`config.mk`:
```
export PLATFORM = asap7
export DESIGN_NAME = early_jump_ras_dec
export DESIGN_NICKNAME = d
export VERILOG_FILES = /design/src/rtl/len5_pkg.sv /design/src/rtl/fetch_pkg.sv /design/src/rtl/ras_stack.sv /design/src/rtl/early_jump_ras_dec.sv
export SDC_FILE = /design/constraint.sdc
export NUM_CORES = 1
export LEC_CHECK = 0
export CAP_MARGIN = 10
export CORE_ASPECT_RATIO = 1.75
export CORE_MARGIN = 1
export CORE_UTILIZATION = 55
export CORNER = WC
export CTS_CLUSTER_DIAMETER = 25
export CTS_CLUSTER_SIZE = 16
export DETAILED_ROUTE_END_ITERATION = 7
export DONT_BUFFER_PORTS = 1
export GPL_ROUTABILITY_DRIVEN = 0
export PLACE_DENSITY = 0.73
export SLEW_MARGIN = 20
export SYNTH_ARGS = -nofsm -noshare
export SYNTH_HDL_FRONTEND = slang
export SYNTH_SLANG_ARGS = --single-unit
```
`constraint.sdc`:
```
# times in ps, capacitances in fF
create_clock -name clk_i -period 2040 [get_ports clk_i]
set_clock_uncertainty 15 [all_clocks]
set_input_delay 408 -clock clk_i [delete_from_list [all_inputs] [get_ports clk_i]]
set_output_delay 408 -clock clk_i [all_outputs]
set_load 1 [all_outputs]
```
`src/rtl/len5_pkg.sv`:
```
// Core-wide constants and types shared by the front-end decode blocks.
package len5_pkg;

  localparam int unsigned XLEN = 64;
  localparam int unsigned ILEN = 32;

  typedef logic [ILEN-1:0] instr_t;

  localparam logic [6:0] OPC_JAL  = 7'b1101111;
  localparam logic [6:0] OPC_JALR = 7'b1100111;

  // Link registers that mark a call/return, and the zero register
  localparam logic [4:0] REG_ZERO = 5'd0;
  localparam logic [4:0] REG_RA   = 5'd1;
  localparam logic [4:0] REG_T0   = 5'd5;

  typedef enum logic [1:0] {
    JUMP_NONE,
    JUMP_JAL,
    JUMP_CALL,
    JUMP_RET
  } jump_type_t;

endpackage

```
`src/rtl/fetch_pkg.sv`:
```
// Fetch-stage payload types.
package fetch_pkg;

  import len5_pkg::XLEN;

  typedef struct packed {
    logic [XLEN-1:0] pc;
    logic [XLEN-1:0] target;
    logic            taken;
  } prediction_t;

endpackage

```
`src/rtl/ras_stack.sv`:
```
// Circular return-address stack: overflow overwrites the oldest entry.
module ras_stack #(
  parameter int unsigned DEPTH = 4,
  parameter int unsigned XLEN  = 64
) (
  input  logic            clk_i,
  input  logic            rst_i,
  input  logic            clear_i,
  input  logic            push_i,
  input  logic            pop_i,
  input  logic [XLEN-1:0] data_i,
  output logic [XLEN-1:0] top_o,
  output logic            empty_o
);

  localparam int unsigned PTR_W = $clog2(DEPTH);
  localparam int unsigned CNT_W = $clog2(DEPTH + 1);

  logic [XLEN-1:0]  r_stack [DEPTH];
  logic [PTR_W-1:0] r_ptr;  // next free slot; top is one below
  logic [CNT_W-1:0] r_cnt;
  logic [PTR_W-1:0] w_top_idx;

  assign w_top_idx = r_ptr - PTR_W'(1);
  assign top_o     = r_stack[w_top_idx];
  assign empty_o   = (r_cnt == '0);

  // Stack storage, pointer and count; clear acts before a same-cycle push
  always_ff @(posedge clk_i or posedge rst_i) begin
    if (rst_i) begin
      r_ptr <= '0;
      r_cnt <= '0;
      for (int i = 0; i < int'(DEPTH); i++) begin
        r_stack[i] <= '0;
      end
    end else if (push_i) begin
      r_stack[r_ptr] <= data_i;
      r_ptr          <= r_ptr + PTR_W'(1);
      if (clear_i) begin
        r_cnt <= CNT_W'(1);
      end else if (r_cnt != CNT_W'(DEPTH)) begin
        r_cnt <= r_cnt + CNT_W'(1);
      end
    end else if (clear_i) begin
      r_cnt <= '0;
    end else if (pop_i && !empty_o) begin
      r_ptr <= w_top_idx;
      r_cnt <= r_cnt - CNT_W'(1);
    end
  end

endmodule

```
`src/rtl/early_jump_ras_dec.sv`:
```
// Early jump decoder: redirects fetch for JAL and, via the RAS, for returns.
module early_jump_ras_dec
  import len5_pkg::*;
  import fetch_pkg::*;
#(
  parameter int unsigned RAS_DEPTH = 4,
  parameter int unsigned RAS_EN    = 1
) (
  input  logic            clk_i,
  input  logic            rst_i,
  input  logic            flush_i,
  input  logic            ras_clear_i,
  input  instr_t          instr_i,
  input  logic            instr_valid_i,
  input  logic            issue_ready_i,
  input  prediction_t     mem_if_pred_i,
  input  logic [XLEN-1:0] early_jump_target_i,
  output prediction_t     issue_pred_o,
  output logic            early_jump_valid_o,
  output logic            mem_flush_o,
  output logic [XLEN-1:0] early_jump_base_o,
  output logic [XLEN-1:0] early_jump_offs_o
);

  typedef enum logic [1:0] {
    S_RESET,
    S_IDLE,
    S_WAIT_ISSUE
  } state_t;

  state_t          r_state;
  state_t          w_next_state;
  jump_type_t      w_jtype;
  logic            w_is_jump;
  logic [6:0]      w_opcode;
  logic [4:0]      w_rd;
  logic [4:0]      w_rs1;
  logic [2:0]      w_funct3;
  logic [11:0]     w_imm12;
  logic [XLEN-1:0] w_jimm;
  logic [XLEN-1:0] w_ras_top;
  logic            w_ras_empty;
  logic            w_accept;
  logic            w_push;
  logic            w_pop;

  assign w_opcode = instr_i[6:0];
  assign w_rd     = instr_i[11:7];
  assign w_funct3 = instr_i[14:12];
  assign w_rs1    = instr_i[19:15];
  assign w_imm12  = instr_i[31:20];
  assign w_jimm   = {{(XLEN - 21){instr_i[31]}}, instr_i[31], instr_i[19:12],
                     instr_i[20], instr_i[30:21], 1'b0};

  // Jump classification; a return is only predicted when the RAS holds an entry
  always_comb begin
    w_jtype = JUMP_NONE;
    if (w_opcode == OPC_JAL) begin
      w_jtype = ((w_rd == REG_RA) || (w_rd == REG_T0)) ? JUMP_CALL : JUMP_JAL;
    end else if ((w_opcode == OPC_JALR) && (w_funct3 == 3'b000) &&
                 (w_rd == REG_ZERO) && ((w_rs1 == REG_RA) || (w_rs1 == REG_T0)) &&
                 (w_imm12 == 12'd0) && (RAS_EN != 0) && !w_ras_empty) begin
      w_jtype = JUMP_RET;
    end
  end

  assign w_is_jump = (w_jtype != JUMP_NONE);

  // Target operands handed to the PC generator adder
  always_comb begin
    early_jump_base_o = mem_if_pred_i.pc;
    early_jump_offs_o = w_jimm;
    if (w_jtype == JUMP_RET) begin
      early_jump_base_o = '0;
      early_jump_offs_o = w_ras_top;
    end
  end

  // Prediction forwarded to issue
  always_comb begin
    issue_pred_o.pc     = mem_if_pred_i.pc;
    issue_pred_o.target = w_is_jump ? early_jump_target_i : mem_if_pred_i.target;
    issue_pred_o.taken  = w_is_jump | mem_if_pred_i.taken;
  end

  // State register
  always_ff @(posedge clk_i or posedge rst_i) begin
    if (rst_i) begin
      r_state <= S_RESET;
    end else begin
      r_state <= w_next_state;
    end
  end

  // Next state and redirect handshake; flush overrides any transition
  always_comb begin
    w_next_state       = r_state;
    early_jump_valid_o = 1'b0;
    mem_flush_o        = 1'b0;
    case (r_state)
      S_RESET: w_next_state = S_IDLE;
      S_IDLE: begin
        early_jump_valid_o = instr_valid_i & w_is_jump;
        mem_flush_o        = early_jump_valid_o & issue_ready_i;
        if (early_jump_valid_o && !issue_ready_i) begin
          w_next_state = S_WAIT_ISSUE;
        end
      end
      S_WAIT_ISSUE: begin
        early_jump_valid_o = 1'b1;
        mem_flush_o        = issue_ready_i;
        if (issue_ready_i) begin
          w_next_state = S_IDLE;
        end
      end
      default: w_next_state = S_IDLE;
    endcase
    if (flush_i) begin
      w_next_state = S_IDLE;
    end
  end

  assign w_accept = mem_flush_o & ~flush_i;
  assign w_push   = w_accept & (w_jtype == JUMP_CALL);
  assign w_pop    = w_accept & (w_jtype == JUMP_RET);

  ras_stack #(
    .DEPTH (RAS_DEPTH),
    .XLEN  (XLEN)
  ) u_ras (
    .clk_i   (clk_i),
    .rst_i   (rst_i),
    .clear_i (ras_clear_i),
    .push_i  (w_push),
    .pop_i   (w_pop),
    .data_i  (mem_if_pred_i.pc + XLEN'(4)),
    .top_o   (w_ras_top),
    .empty_o (w_ras_empty)
  );

endmodule
```
`asap7_excerpts/config.mk`:
```
# Some lines of asap7/config.mk
# The design's config.mk overrides what is set with ?=.
export DONT_USE_CELLS          = *x1p*_ASAP7* *xp*_ASAP7*
export DONT_USE_CELLS          += SDF* ICG*
export PLACE_DENSITY ?= 0.60
export MIN_ROUTING_LAYER       ?= M2
export MIN_CLK_ROUTING_LAYER   ?= M4
export MAX_ROUTING_LAYER       ?= M7
```
`asap7_excerpts/tech.lef`:
```
# Some lines of asap7/lef/asap7_tech_1x_201209.lef
LAYER M2
  TYPE ROUTING ;
  DIRECTION HORIZONTAL ;
  WIDTH 0.018 ;
  PITCH 0.045 0.036 ;
END M2
LAYER M3
  TYPE ROUTING ;
  DIRECTION VERTICAL ;
  PITCH 0.036 ;
  WIDTH 0.018 ;
END M3
LAYER M4
  TYPE ROUTING ;
  DIRECTION HORIZONTAL ;
  PITCH 0.048 ;
  WIDTH 0.024 ;
END M4
LAYER M5
  TYPE ROUTING ;
  DIRECTION VERTICAL ;
  PITCH 0.048 ;
  WIDTH 0.024 ;
END M5
LAYER M6
  TYPE ROUTING ;
  DIRECTION HORIZONTAL ;
  PITCH 0.064 ;
  WIDTH 0.032 ;
END M6
LAYER M7
  TYPE ROUTING ;
  DIRECTION VERTICAL ;
  PITCH 0.064 ;
  WIDTH 0.032 ;
  TYPE ROUTING ;
  DIRECTION VERTICAL ;
END M7
# Some lines of asap7/lef/asap7sc7p5t_28_R_1x_220121a.lef
SITE asap7sc7p5t
  CLASS CORE ;
  SIZE 0.054 BY 0.270 ;
END asap7sc7p5t
```
`asap7_excerpts/setRC.tcl`:
```
# Some lines of asap7/setRC.tcl
# kohm/um and fF/um, for estimates until the routed wires are extracted.
set_layer_rc -layer M2 -resistance 4.62311E-02 -capacitance 1.84542E-01
set_layer_rc -layer M3 -resistance 3.63251E-02 -capacitance 1.53955E-01
set_layer_rc -layer M4 -resistance 2.03083E-02 -capacitance 1.89434E-01
set_layer_rc -layer M5 -resistance 1.93005E-02 -capacitance 1.71593E-01
set_layer_rc -layer M6 -resistance 1.18619E-02 -capacitance 1.76146E-01
set_layer_rc -layer M7 -resistance 1.25311E-02 -capacitance 1.47030E-01
set_wire_rc -signal -resistance 3.23151E-02 -capacitance 1.73323E-01
set_wire_rc -clock -resistance 5.13971E-02 -capacitance 1.44549E-01
```
`asap7_excerpts/cells.lib`:
```
/* An excerpt, not the whole library; the values are those that the flow read. Cells: for some kinds
   of gate, the type with the most total area after synthesis of run 1. Some cells of the worst
   setup path after synthesis of run 1 are included. Delay tables are given for some arcs of that
   path, cut to the rows and columns near its slews and loads. Where several tables fit an arc's
   edges, the slowest sets its delay; tables that set no delay on this path are left out. Further
   tables are examples, with their first few index points only. All files have the units and
   conditions of the first. Other cells, attributes and tables are omitted. */
/* asap7/lib/NLDM/asap7sc7p5t_AO_RVT_SS_nldm_211120.lib.gz */
library (asap7sc7p5t_AO_RVT_SS_nldm_211120) {
  delay_model : table_lookup;
  capacitive_load_unit (1,ff);
  leakage_power_unit : "1pW";
  time_unit : "1ps";
  voltage_unit : "1V";
  nom_temperature : 100;
  nom_voltage : 0.63;
  operating_conditions (PVT_0P63V_100C) {
    process : 1;
    temperature : 100;
    voltage : 0.63;
  }
  lu_table_template (delay_template_7x7_x1) {
    variable_1 : input_net_transition;
    variable_2 : total_output_net_capacitance;
  }
  cell (AO21x1_ASAP7_75t_R) {
    area : 0.08748;
    leakage_power () {
      value : 1595.57;
    }
    pin (Y) {
      direction : output;
      function : "(A1 * A2) + (B)";
      max_capacitance : 46.08;
      timing () {
        related_pin : "B";
        timing_sense : positive_unate;
        timing_type : combinational;
        when : "(!A1 * A2)";
        cell_fall (delay_template_7x7_x1) {
          index_1 ("5, 10, 20");
          index_2 ("0.72, 1.44");
          values ( \
            "31.2939, 35.9284", \
            "32.5565, 37.1781", \
            "34.9007, 39.5338" \
          );
        }
      }
    }
    pin (A1) {
      direction : input;
      capacitance : 0.514506;
    }
    pin (A2) {
      direction : input;
      capacitance : 0.528252;
    }
    pin (B) {
      direction : input;
      capacitance : 0.529141;
    }
  }
}
/* asap7/lib/NLDM/asap7sc7p5t_INVBUF_RVT_SS_nldm_220122.lib.gz */
library (asap7sc7p5t_INVBUF_RVT_SS_nldm_211120) {
  lu_table_template (delay_template_7x7_x1) {
    variable_1 : input_net_transition;
    variable_2 : total_output_net_capacitance;
  }
  cell (BUFx2_ASAP7_75t_R) {
    area : 0.0729;
    leakage_power () {
      value : 1885.9;
    }
    pin (Y) {
      direction : output;
      function : "A";
      max_capacitance : 92.16;
      timing () {
        related_pin : "A";
        timing_sense : positive_unate;
        timing_type : combinational;
        cell_fall (delay_template_7x7_x1) {
          index_1 ("10, 20, 40, 80");
          index_2 ("2.88, 5.76");
          values ( \
            "33.9744, 41.8852", \
            "37.607, 45.5072", \
            "44.6455, 52.5143", \
            "56.051, 64.2226" \
          );
        }
      }
    }
    pin (A) {
      direction : input;
      capacitance : 0.5065;
    }
  }
}
/* asap7/lib/NLDM/asap7sc7p5t_OA_RVT_SS_nldm_211120.lib.gz */
library (asap7sc7p5t_OA_RVT_SS_nldm_211120) {
  cell (OA21x2_ASAP7_75t_R) {
    area : 0.10206;
    leakage_power () {
      value : 2495.68;
    }
    pin (Y) {
      direction : output;
      function : "(A1 * B) + (A2 * B)";
      max_capacitance : 92.16;
    }
    pin (A1) {
      direction : input;
      capacitance : 0.513005;
    }
    pin (A2) {
      direction : input;
      capacitance : 0.542924;
    }
    pin (B) {
      direction : input;
      capacitance : 0.531608;
    }
  }
}
/* asap7/lib/NLDM/asap7sc7p5t_SEQ_RVT_SS_nldm_220123.lib */
library (asap7sc7p5t_SEQ_RVT_SS_nldm_220123) {
  power_lut_template (passive_power_template_7x1) {
    variable_1 : input_transition_time;
  }
  cell (DFFASRHQNx1_ASAP7_75t_R) {
    area : 0.37908;
    leakage_power () {
      value : 4004.39;
    }
    pin (QN) {
      direction : output;
      function : "IQN";
      max_capacitance : 46.08;
    }
    pin (CLK) {
      direction : input;
      capacitance : 0.433982;
      internal_power () {
        when : "(!D * !RESETN * !SETN * !QN)";
        rise_power (passive_power_template_7x1) {
          index_1 ("5, 10, 20");
          values ( \
            "0.212268, 0.210696, 0.208206" \
          );
        }
      }
    }
    pin (D) {
      direction : input;
      capacitance : 0.527811;
    }
    pin (RESETN) {
      direction : input;
      capacitance : 0.704025;
    }
    pin (SETN) {
      direction : input;
      capacitance : 1.02641;
    }
    ff (IQN,IQNN) {
      clear : "!SETN";
      clocked_on : "CLK";
      next_state : "!D";
      preset : "!RESETN";
    }
  }
}
/* asap7/lib/NLDM/asap7sc7p5t_SIMPLE_RVT_SS_nldm_211120.lib.gz */
library (asap7sc7p5t_SIMPLE_RVT_SS_nldm_211120) {
  lu_table_template (delay_template_7x7_x1) {
    variable_1 : input_net_transition;
    variable_2 : total_output_net_capacitance;
  }
  power_lut_template (power_template_7x7_x1) {
    variable_1 : input_transition_time;
    variable_2 : total_output_net_capacitance;
  }
  cell (AND3x1_ASAP7_75t_R) {
    area : 0.08748;
    pin (Y) {
      direction : output;
      function : "(A * B * C)";
      max_capacitance : 46.08;
      timing () {
        related_pin : "C";
        timing_sense : positive_unate;
        timing_type : combinational;
        cell_fall (delay_template_7x7_x1) {
          index_1 ("20, 40, 80");
          index_2 ("0.72, 1.44, 2.88");
          values ( \
            "27.5578, 31.6213, 39.0076", \
            "34.0864, 38.1808, 45.5834", \
            "43.0254, 47.39, 55.0023" \
          );
        }
      }
    }
    pin (A) {
      direction : input;
      capacitance : 0.548668;
    }
    pin (B) {
      direction : input;
      capacitance : 0.511133;
    }
    pin (C) {
      direction : input;
      capacitance : 0.510343;
    }
  }
  cell (NAND2x1_ASAP7_75t_R) {
    area : 0.08748;
    leakage_power () {
      value : 1019.9;
    }
    pin (Y) {
      direction : output;
      function : "(!A) + (!B)";
      max_capacitance : 46.08;
      internal_power () {
        related_pin : "B";
        rise_power (power_template_7x7_x1) {
          index_1 ("5, 10, 20");
          index_2 ("0.72, 1.44, 2.88");
          values ( \
            "0.154834, 0.159677, 0.1632", \
            "0.148475, 0.154539, 0.158739", \
            "0.143537, 0.146808, 0.152931" \
          );
        }
      }
    }
    pin (A) {
      direction : input;
      capacitance : 0.924899;
    }
    pin (B) {
      direction : input;
      capacitance : 0.924444;
    }
  }
  cell (OR4x1_ASAP7_75t_R) {
    area : 0.10206;
    pin (Y) {
      direction : output;
      function : "(A) + (B) + (C) + (D)";
      max_capacitance : 46.08;
      timing () {
        related_pin : "D";
        timing_sense : positive_unate;
        timing_type : combinational;
        cell_fall (delay_template_7x7_x1) {
          index_1 ("5, 10, 20, 40");
          index_2 ("0.72, 1.44, 2.88, 5.76, 11.52");
          values ( \
            "56.8821, 63.1783, 73.3117, 90.016, 119.582", \
            "57.9101, 64.2198, 74.318, 91.0416, 120.609", \
            "59.705, 66.0229, 76.118, 92.8381, 122.403", \
            "62.8918, 69.2171, 79.3043, 96.0238, 125.631" \
          );
        }
      }
    }
    pin (A) {
      direction : input;
      capacitance : 0.553988;
    }
    pin (B) {
      direction : input;
      capacitance : 0.50988;
    }
    pin (C) {
      direction : input;
      capacitance : 0.505853;
    }
    pin (D) {
      direction : input;
      capacitance : 0.524946;
    }
  }
  cell (OR5x1_ASAP7_75t_R) {
    area : 0.11664;
    pin (Y) {
      direction : output;
      function : "(A) + (B) + (C) + (D) + (E)";
      max_capacitance : 46.08;
      timing () {
        related_pin : "E";
        timing_sense : positive_unate;
        timing_type : combinational;
        cell_fall (delay_template_7x7_x1) {
          index_1 ("5, 10, 20");
          index_2 ("0.72, 1.44");
          values ( \
            "70.6392, 77.7301", \
            "71.802, 78.8959", \
            "73.7134, 80.7947" \
          );
        }
      }
    }
    pin (A) {
      direction : input;
      capacitance : 0.483058;
    }
    pin (B) {
      direction : input;
      capacitance : 0.434739;
    }
    pin (C) {
      direction : input;
      capacitance : 0.433194;
    }
    pin (D) {
      direction : input;
      capacitance : 0.434474;
    }
    pin (E) {
      direction : input;
      capacitance : 0.47167;
    }
  }
}
```
Cells and area after synthesis of run 1, for the excerpt's cell types

Instances and area:

| cell type                     | number | area (um2) |
|---|---|---|
| DFFASRHQNx1                   | 263    | 99.698 |
| NAND2x1                       | 347    | 30.356 |
| OA21x2                        | 265    | 27.046 |
| AO21x1                        | 190    | 16.621 |
| BUFx2                         | 197    | 14.361 |
| AND3x1                        | 108    | 9.448 |
| OR4x1                         | 12     | 1.225 |
| OR5x1                         | 3      | 0.350 |
| types not in the excerpt (19) | 474    | 47.414 |
| all cells                     | 1,859  | 246.519 |

Worst setup path after synthesis of run 1, arc by arc

No wires, ideal clock.

Path kind: input-to-output
Input arrival: 408.0 ps

Arc by arc:

| cell type | pins | edge in and out | input transition (ps) | fanout | load (fF) | cell delay (ps) |
|---|---|---|---|---|---|---|
| OR4x1     | D->Y | fall->fall      | 0.0                   | 1      | 0.47      | 53.7 |
| OR5x1     | E->Y | fall->fall      | 19.7                  | 2      | 1.04      | 76.8 |
| OR4x1     | D->Y | fall->fall      | 29.7                  | 5      | 2.99      | 78.3 |
| BUFx2     | A->Y | fall->fall      | 45.5                  | 10     | 5.06      | 52.2 |
| BUFx2     | A->Y | fall->fall      | 32.7                  | 10     | 4.99      | 47.9 |
| AND3x1    | C->Y | fall->fall      | 32.0                  | 1      | 0.53      | 30.4 |
| AO21x1    | B->Y | fall->fall      | 11.2                  | 1      | 1.00      | 34.6 |

Data arrival time: 781.9 ps
Required time: 1,617.0 ps
Setup slack: 835.1 ps

==> results of run 1 <==
[per-layer routing]
| metal | wire length [um] | share of wire | vias to the layer above |
|---|---|---|---|
| M1 | - | - | 6131 |
| M2 | 1890 | 0.33 | 9613 |
| M3 | 2800 | 0.49 | 1365 |
| M4 | 825 | 0.14 | 276 |
| M5 | 234 | 0.041 | 2 |
| M6 | 0 | 0 | 0 |
| M7 | 0 | 0 | - |
[logic make-up after synthesis]
logic type	count (synthesis)	share of synthesized area
AO/OA/AOI/OAI	589	0.241
XOR/XNOR	63	0.0410
buffers and inverters	291	0.0782
flip-flops	263	0.404
other	1	0.000177
AND/OR/NAND/NOR	652	0.235
[worst register-to-register path, delay by kind of cell (launching register included)]
kind	cells	stage delay (ps)
flip-flops	1	132
AO/OA/AOI/OAI	2	147
buffers and inverters	2	200
AND/OR/NAND/NOR	5	386
[placed cells by master, fill, tap and decap left out, types with 2 or more instances in the layout]
master         n
OA21x2       265
AND4x1        20
NOR2x1         2
BUFx8          3
OR2x2         63
INVx2          2
AND2x2        71
BUFx2          7
TIEHIx1      263
NAND2x1      347
OR4x1         12
BUFx6f         4
OAI21x1       64
OA211x2       68
XOR2x2        44
DFFASRHQNx1  263
AND3x1       108
XNOR2x2       19
BUFx3          6
INVx1         80
AO21x1       190
OR5x1          3
BUFx16f       19
BUFx5         13
OR3x1         12
AND5x1        13
INVx4          2
[metrics by stage]
| stage | util | power, uW | setup slack (ps) |
|---|---|---|---|
| floorplan | - | 129 | 338 |
| global placement | 0.566 | 125 | 526 |
| detailed placement | 0.567 | 126 | 502 |
| CTS | 0.582 | 217 | 501 |
| global route | 0.585 | 222 | 525 |
| finish | 0.585 | 217 | 545 |
[registers in the layout, summed over array words and instances (netlist names)]
signal	count
u_ras.r_stack	256
r_state	2
u_ras.r_cnt	3
u_ras.r_ptr	2
[power breakdown]
part           internal [uW]  switching [uW]
logic                   7.49            10.8
registers                103          0.0904
clock network           51.4            41.4
total                    161            52.2
[path summary, 6_finish.rpt]
| check | end | slack (ps) | cells after the start |
|---|---|---|---|
| max reg2reg | u_ras.r_stack[210] | 1122 | 9 |
| max | issue_pred_o[0] | 545 | 8 |
| min reg2reg | u_ras.r_stack[212] | 86 | 2 |
| min | u_ras.r_stack[212] | 86 | 2 |
| min in group asynchronous | u_ras.r_stack[231] | 266 | 1 |
| max in group asynchronous | u_ras.r_stack[243] | 1394 | 5 |
[cell type report]
type | instances | share of cell area
multi-input cells | 1304 | 0.492
flip-flops and latches | 263 | 0.385
tie cells | 263 | 0.0444
clock buffers | 21 | 0.0243
well taps | 206 | 0.0232
repair buffers | 33 | 0.0155
inverters | 84 | 0.0146
clock inverters | 1 | 0.00135
==> metrics.md, run 1 <==
| Metric | Value |
|---|---|
| Die Y | 30.0 um |
| Hold Vio Cnt, Final | 0 |
| Largest area contributor in the netlist | DFFASRHQNx1 |
| Final WL | 5.75 mm |
| Share of layout cells above drive strength 1 | 0.299 |
| Max-slew violation count | 0 |
| Top-count cell post-synth | NAND2x1 |
| WS Path Type | in2out |
| Clock Sinks | 263 |
| GR Util M4 | 0.0532 |
| Starting Density | 0.556 |
| Unrepaired setup endpoints after global routing | false |
| Synth Area per Inst | 0.133 sq um |
| CP cell instances | OR4x1, OR5x1, OR4x1, BUFx2, NAND2x1, BUFx4f, BUFx2, OR2x2 |
| Dpl cells | 2146 |
| First-pass DRT Iterations | 4 |
| Post-route DRC | 0 |
| Pwr dens | 836 mW/mm^2 |
| Synthesized flop and latch total | 263 |
| Maximum vdd drop | 717 uV |
| Grt peak-use layer | M2 |
| Global Route M3 Usage | 0.256 |
| Site Rows | 103 |
| Crit-path slowest cell | BUFx2 |
| Average via count per standard cell | 7.99 |
| H-tree levels | 1 |
| Area of the multi-input gates | 128 sq um |
| Vias in the first global route | 15901 |
| Antenna-violating nets left | 0 |
| Fillcell total | 2366 |
| Die width | 18.0 um |
| Total number of vias | 17387 |
| # IOs | 490 |
| CTS tree | built |
| Pin count of the biggest net entering global routing | 90 |
| Max cap viols | 0 |
| Lkg Pwr | 3.08 uW |
| Status | complete, no violations |
| Most instantiated cells after synthesis | 347 x NAND2x1, 265 x OA21x2, 263 x DFFASRHQNx1, 197 x BUFx2, 190 x AO21x1 |
| Crit path required time | 1617 ps |
| Min Tclk post-route | 1495 ps |
| CTS Hold Bufs | 0 |
| Synth cell types | 27 |
| TNS Setup | 0 ps |
| Worst-Margin Slew | 297 ps |
| Top Family by Delay on Critical Path | simple AND/OR/NAND/NOR gates |
| Post-cts sizing count | 0 |
| Synth top area cells | DFFASRHQNx1 40%, NAND2x1 12%, OA21x2 11% |
| ANT cells | 0 |
| Hold WS | 85.9 ps |
| Worst path buffer plus inverter count | 3 |
| Reg clk slew, reported paths | 19 ps |
| GR Layer Usage M2 | 0.268 |
| Worst-Skew Late Latency | 128 ps |
| CP startpoint kind | primary input |
| WL/cell | 2.64 um |
| First-pass GRT wire length | 8.68 mm |
| Rel. slew slack | 0.0723 |
| Worst Hold Launch | u_ras.r_stack[212] |
| Min-delay worst type | reg2reg |
| GRT Overall Usage | 0.123 |
| Port Buffers | 0 |
| Dpl cell area | 251 sq um |
| Worst Setup SP | instr_i[28] |
| Area Growth Syn to Fin | 5.13% |
| FMAX | 669 MHz |
| Async SR Flop Fraction | 1.00 |
| CP arrival | 1072 ps |
| Final setup violation count | 0 |
| Detailed Route Iter0 Violations | 314 |
| CTS Buf Count | 20 |
| Cell area after layout | 259 sq um |
| Warnings from Yosys | 1 |
| Finished Layout Cells | 2175 |
| Core ar. | 443 sq um |
| Deepest clock path buffer count | 3 |
| CP max FO | 45 |
| Nets | 2200 |
| Synth Cell Area | 247 sq um |
| Total die area | 540 sq um |
| CP peak stage delay | 111 ps |
| Worst reg2reg startpoint | u_ras.r_cnt[0] |
| Clock Root Buffer | BUFx8 |
| Register area | 99.7 sq um |
| Final worst-path cycle share | 0.733 |
| Syn Inst Count | 1859 |
| GRT overflow | 0 |
| Crit. End Element | output port |
| DP Wirelength | 3.92 mm |
| Sequential fraction of the synthesis area | 0.404 |
| Post-synth top flop | DFFASRHQNx1 |
| Post-CTS Setup Bufs | 0 |
| Yosys top cell area share | 0.404 |
Power figures use the tool's default switching activity.
==> run 2, diff against run 1 <==
--- a/config.mk
+++ b/config.mk
@@ -5,6 +5,7 @@
 export SDC_FILE = /design/constraint.sdc
 export NUM_CORES = 1
 export LEC_CHECK = 0
+export ABC_AREA = 1
 export CAP_MARGIN = 10
 export CORE_ASPECT_RATIO = 1.75
 export CORE_MARGIN = 1
==> constraint.sdc (replaced) <==
# times in ps, capacitances in fF
create_clock -name clk_i -period 1405 [get_ports clk_i]
set_clock_uncertainty 15 [all_clocks]
set_input_delay 281 -clock clk_i [delete_from_list [all_inputs] [get_ports clk_i]]
set_output_delay 281 -clock clk_i [all_outputs]
set_load 1 [all_outputs]
==> run 2 against run 1 <==
  * Non-clock buffer count did not move
  * Die area fell by 0.75%
  * Design area rose by 0.12%
  * Critical path depth rose by 1
  * Sequential share of layout area barely moved
  * Register-to-register slack got worse by 590 ps
  * Clock-buffer cell count did not move
  * Synthesized cell count fell by 0.81%
  * First-iteration DRC count rose by 31%
  * Largest power group is now the clock network
==> metrics.md, run 2 <==
| Metric | Value |
|---|---|
| Status | complete, no violations |
| Clock Sinks | 263 |
| Post-route DRC | 0 |
| Worst Hold Launch | u_ras.r_cnt[1] |
| H-tree levels | 1 |
| CP arrival | 693 ps |
| CP peak stage delay | 127 ps |
| Crit. End Element | output port |
| FMAX | 1010 MHz |
| Rel. slew slack | 0.229 |
| Max-slew violation count | 0 |
| Share of layout cells above drive strength 1 | 0.179 |
| Area Growth Syn to Fin | 6.14% |
| Reg clk slew, reported paths | 19 ps |
| Warnings from Yosys | 1 |
| Top flop regs | u_ras.r_stack (256), u_ras.r_cnt (3) |
| Top-count cell post-synth | NOR2x1 |
| Total die area | 536 sq um |
| Port Buffers | 0 |
| First-pass GRT wire length | 9.09 mm |
| CP startpoint kind | primary input |
| CP cell instances | AND2x2, NAND2x1, INVx1, AND3x1, INVx1, OAI21x1, INVx2, BUFx2, AO21x1 |
| Async SR Flop Fraction | 1.00 |
| Max cap viols | 0 |
| Worst-Skew Late Latency | 126 ps |
| Die width | 17.9 um |
| Register with the most flip-flops | u_ras.r_stack |
| FF-to-FF path depth | 10 |
| WL/cell | 2.82 um |
| Synth Area per Inst | 0.133 sq um |
| Antenna-violating nets left | 0 |
| Post-cts sizing count | 0 |
| GR Util M4 | 0.0590 |
| Pwr dens | 1120 mW/mm^2 |
| Final worst-path cycle share | 0.704 |
| Reg2reg setup slack | 533 ps |
| FF-to-FF End | u_ras.r_stack[154] |
| Largest area contributor in the netlist | DFFASRHQNx1 |
| GRT Overall Usage | 0.133 |
| Clock Root Buffer | BUFx8 |
| Vias in the first global route | 15496 |
| Final WL | 6.19 mm |
| Syn Inst Count | 1844 |
| First-pass DRT Iterations | 4 |
| Nets | 2217 |
| Finished Layout Cells | 2192 |
| Core ar. | 442 sq um |
| Post-synth top flop | DFFASRHQNx1 |
| Tot Pwr | 291 uW |
| Final setup violation count | 0 |
| CP max FO | 38 |
| Synth Cell Area | 244 sq um |
| Synth top area cells | DFFASRHQNx1 41%, NOR2x1 9.9%, AO21x1 8.8% |
| Most frequent cells in the layout | 277 x NOR2x1, 263 x DFFASRHQNx1, 263 x TIEHIx1, 247 x AO21x1, 210 x INVx1 |
| Synthesized flop and latch total | 263 |
| Starting Density | 0.554 |
| Unrepaired setup endpoints after global routing | false |
| Commonest non-fill, non-tap cell in the layout | NOR2x1 |
| Crit-path slowest cell | BUFx2 |
| Crit path required time | 1109 ps |
| Worst reg2reg startpoint | u_ras.r_cnt[0] |
| Min Tclk post-route | 989 ps |
| Die Y | 29.9 um |
| CTS Buf Count | 20 |
| Most frequent CP cell | INVx1 |
| Post-CTS Setup Bufs | 0 |
| DP Wirelength | 4.51 mm |
| Worst Hold Depth | 1 |
| Detailed Route Iter0 Violations | 410 |
| Max reg flops | 256 |
| Total number of vias | 17021 |
| # IOs | 490 |
| Grt peak-use layer | M3 |
| Hold Vio Cnt, Final | 0 |
| WS Path Type | in2out |
| Fillcell total | 2358 |
| Yosys top cell area share | 0.408 |
| Sequential fraction of the synthesis area | 0.408 |
| Worst-Margin Slew | 247 ps |
| GRT overflow | 0 |
| Synth cell types | 31 |
| Pin count of the biggest net entering global routing | 93 |
| Deepest clock path buffer count | 3 |
| Min-delay worst type | reg2reg |
| Dpl cells | 2162 |
| Hold path endpoint | u_ras.r_cnt[1] |
| CTS tree | built |
| Average via count per standard cell | 7.77 |
| Most instantiated cells after synthesis | 277 x NOR2x1, 263 x DFFASRHQNx1, 247 x AO21x1, 215 x INVx1, 135 x BUFx2 |
| GR Layer Usage M2 | 0.276 |
| ANT cells | 0 |
| CTS Hold Bufs | 0 |
| Global Route M3 Usage | 0.288 |
| Site Rows | 103 |
| TNS Setup | 0 ps |
| Lkg Pwr | 2.74 uW |
| Maximum vdd drop | 1440 uV |
run 2: changes by cell type after synthesis, moves of 43 or more:
cell,delta
AND2x2,+56
AND3x1,-76
AO21x1,+57
AO221x1,+43
AOI21x1,+80
BUFx2,-62
INVx1,+132
NAND2x1,-257
NOR2x1,+275
OA211x2,-68
OA21x2,-194
OR2x2,-62
run 2: power by group:
part / total (uW) / switching, uW / internal [uW]
combinational: 32.7 / 19.4 / 11.3
sequential: 123 / 0.312 / 122
clock: 135 / 59.9 / 74.7
total: 291 / 79.7 / 208
run 2: per-layer routing:
layer  wire, um  share of wire  vias up
M7            0              0        -
M6            0              0        0
M5          185          0.030        0
M4          977           0.16      164
M3         3130           0.51     1504
M2         1890           0.31     9380
M1            -              -     5973
run 2: worst max-delay path: cells and delay by family:
kind / cells / cell delay [ps]
compound gates: 2 / 87
simple gates: 3 / 83
buf+inv: 4 / 229
run 2: area by class of cell:
cell class	count	area, sq um	share of cell area
well taps	206	6.01	0.0231
clock buffers	21	6.30	0.0243
inverters	215	9.54	0.0367
flip-flops and latches	263	99.7	0.384
tie cells	263	11.5	0.0443
clock inverters	1	0.350	0.00135
multi-input cells	1190	121	0.467
repair buffers	33	5.00	0.0193
run 2: kinds of logic after synthesis:
kind of cell              Yosys count  share of synthesized area
AOI/OAI and AO/OA                 546                      0.237
DFF                               263                      0.408
other                               1                   0.000179
and+or+nand+nor                   581                      0.217
buffers and inverters             390                     0.0967
xor gates and xnor gates           63                     0.0413
run 2: through the flow:
step / hold WS, ps / instance area, sq um / setup slack (ps) / util
floorplan: 73.3 / 256 / 483 / -
global placement: 78.2 / 250 / 389 / 0.567
detailed placement: 82.2 / 250 / 382 / 0.567
CTS: 82.2 / 257 / 414 / 0.582
global route: 87.7 / 259 / 396 / 0.588
finish: 82.7 / 259 / 416 / 0.588
run 2: worst max path at each step:
| stage | cells past startpoint | from | to |
|---|---|---|---|
| 3_5_place_dp | 14 | instr_i[2] | u_ras.r_stack[50] |
| 2_1_floorplan | 1 | rst_i | r_state[0] |
| 4_1_cts | 6 | u_ras.r_ptr[0] | early_jump_offs_o[28] |
| 3_3_place_gp | 15 | instr_i[5] | u_ras.r_stack[50] |
| 5_1_grt | 6 | u_ras.r_ptr[0] | early_jump_offs_o[28] |
| 6_report | 9 | instr_i[2] | issue_pred_o[14] |
==> run 3, diff against run 2 <==
--- a/config.mk
+++ b/config.mk
@@ -5,7 +5,7 @@
 export SDC_FILE = /design/constraint.sdc
 export NUM_CORES = 1
 export LEC_CHECK = 0
-export ABC_AREA = 1
+export ABC_AREA = 0
 export CAP_MARGIN = 10
 export CORE_ASPECT_RATIO = 1.75
 export CORE_MARGIN = 1
@@ -16,7 +16,7 @@
 export DETAILED_ROUTE_END_ITERATION = 7
 export DONT_BUFFER_PORTS = 1
 export GPL_ROUTABILITY_DRIVEN = 0
-export PLACE_DENSITY = 0.73
+export PLACE_DENSITY = 0.76
 export SLEW_MARGIN = 20
 export SYNTH_ARGS = -nofsm -noshare
 export SYNTH_HDL_FRONTEND = slang
==> constraint.sdc (replaced) <==
# times in ps, capacitances in fF
create_clock -name clk_i -period 895 [get_ports clk_i]
set_clock_uncertainty 15 [all_clocks]
set_input_delay 179 -clock clk_i [delete_from_list [all_inputs] [get_ports clk_i]]
set_output_delay 179 -clock clk_i [all_outputs]
set_load 1 [all_outputs]
==> run 3 against run 2 <==
  * Via count increased by 3.4%
  * Sequential share of layout area fell by 0.23 points
  * Sequential power up 91%
  * First-iteration DRC count rose by 20%
  * Critical path type is now reg2out
  * Critical endpoint is now issue_pred_o[19]
==> metrics.md, run 3 (synthesized netlist as in run 1, its figures left out) <==
| Metric | Value |
|---|---|
| Status | complete, no violations |
| M2 WL | 1.84 mm |
| Crit path required time | 701 ps |
| CP Capture Point | issue_pred_o[19] |
| Dpl cells | 2154 |
| CTS tree | built |
| Average via count per standard cell | 8.05 |
| Worst-Skew Late Latency | 126 ps |
| Most frequent cells in the layout | 347 x NAND2x1, 265 x OA21x2, 263 x DFFASRHQNx1, 263 x TIEHIx1, 190 x AO21x1 |
| Reg2reg setup slack | 84 ps |
| H-tree levels | 1 |
| CP arrival | 679 ps |
| GRT overflow | 0 |
| Clock network fraction of design power | 0.432 |
| Antenna-violating nets left | 0 |
| FMAX | 1150 MHz |
| Detailed Route Iter0 Violations | 493 |
| Pint | 368 uW |
| Maximum vdd drop | 1910 uV |
| WL M3 | 2.90 mm |
| GRT Overall Usage | 0.126 |
| DP Wirelength | 4.04 mm |
| CTS Buf Count | 20 |
| Reg clk slew, reported paths | 20 ps |
| Final setup violation count | 0 |
| First-pass GRT wire length | 8.82 mm |
| Max-slew violation count | 0 |
| Worst Setup SP | u_ras.r_cnt[1] |
| Unrepaired setup endpoints after global routing | false |
| Pin count of the biggest net entering global routing | 86 |
| Post-route DRC | 0 |
| Starting Density | 0.556 |
| Comb power frac | 0.090 |
| Register with the most flip-flops | u_ras.r_stack |
| Area Growth Syn to Fin | 5.89% |
| Die Y | 30.0 um |
| Core ar. | 443 sq um |
| Total die area | 540 sq um |
| WS Path Type | reg2out |
| ANT cells | 0 |
| Hold Vio Cnt, Final | 0 |
| Clock Root Buffer | BUFx8 |
| FF-to-FF End | u_ras.r_stack[225] |
| Share of layout cells above drive strength 1 | 0.303 |
| Min-delay worst type | in2async |
| Sw Ratio | 0.244 |
| Max reg flops | 256 |
| Worst-Margin Slew | 297 ps |
| Final worst slack | 22.4 ps |
| Site Rows | 103 |
| Nets | 2211 |
| Min Tclk post-route | 873 ps |
| WL/cell | 2.68 um |
| Deepest clock path buffer count | 3 |
| Max cap viols | 0 |
| # IOs | 490 |
| First-pass DRT Iterations | 4 |
| Power share of the sequential group | 0.478 |
| P_sw | 120 uW |
| M4 routed WL | 874 um |
| Commonest non-fill, non-tap cell in the layout | NAND2x1 |
| Pwr dens | 1880 mW/mm^2 |
| Worst reg2reg startpoint | u_ras.r_cnt[1] |
| FF-to-FF path depth | 9 |
| Top flop regs | u_ras.r_stack (256), u_ras.r_cnt (3) |
| Clock Sinks | 263 |
| Total number of vias | 17596 |
| Die width | 18.0 um |
| Finished Layout Cells | 2186 |
| Crit. End Element | output port |
| Vias in the first global route | 16396 |
| Rel. slew slack | 0.0716 |
| Lkg Pwr | 3.14 uW |
| TNS Setup | 0 ps |
| Port Buffers | 0 |
| CP startpoint kind | register |
| Final worst-path cycle share | 0.975 |
| Post-Place Setup Slack | 46.5 ps |
| CP max FO | 65 |
| Final WL | 5.87 mm |
-- run 3: how the worst min path moves through the flow --
stage,start,end,slack [ps],cells past startpoint
2_1_floorplan,u_ras.r_stack[193],u_ras.r_stack[193],83,2
3_3_place_gp,u_ras.r_stack[249],u_ras.r_stack[249],86,2
3_5_place_dp,u_ras.r_stack[244],u_ras.r_stack[244],85,2
4_1_cts,mem_if_pred_i[66],u_ras.r_stack[129],42,1
5_1_grt,rst_i,u_ras.r_stack[165],3,1
6_report,rst_i,u_ras.r_stack[164],10,1
-- run 3: stage by stage --
step,utilization,total power [uW],hold WS [ps],instance area (sq um)
floorplan,-,286,83.3,258
global placement,0.569,282,85.7,252
detailed placement,0.569,282,85.1,252
CTS,0.584,492,41.5,259
global route,0.589,504,2.86,261
finish,0.589,491,9.79,261
-- run 3: layout make-up --
type / count / area, sq um
tie: 263 / 11.5
multi-input combinational: 1304 / 128
inverter: 84 / 3.83
timing repair buffer: 44 / 5.85
fill: 2252 / 182
sequential: 263 / 99.7
clock buffer: 21 / 6.30
tap: 206 / 6.01
clock inverter: 1 / 0.350
-- run 3: routing by layer --
metal	vias to the layer above	part of all wire	GRT usage
M3	1540	0.49	0.263
M1	6153	-	-
M6	0	0	0
M7	-	0	0
M5	0	0.043	0.0291
M2	9584	0.31	0.272
M4	319	0.15	0.0502
-- run 3: what timing repair did --
item | 4_1_cts | 5_1_grt
setup endpoints to repair | 18 | 85
setup buffers | 0 | 3
pin swaps | 0 | 0
hold buffers | 0 | 0
resized for setup | 3 | 2
-- run 3: critical path, stage by stage, from the launching register on --
cell and delay, ps:
DFFASRHQNx1 115, AND3x1 48, OR4x1 67, OR4x1 57
BUFx2 67, NAND2x1 38, BUFx6f 71, AO21x1 68
-- run 3: power by group through the flow --
| stage | sequential [uW] | clock, uW | combinational, uW |
|---|---|---|---|
| floorplan | 242 | 0 | 43.2 |
| global placement | 240 | 0 | 42.8 |
| detailed placement | 240 | 0 | 42.9 |
| CTS | 235 | 214 | 43.1 |
| global route | 234 | 223 | 46.7 |
| finish | 235 | 212 | 44.2 |
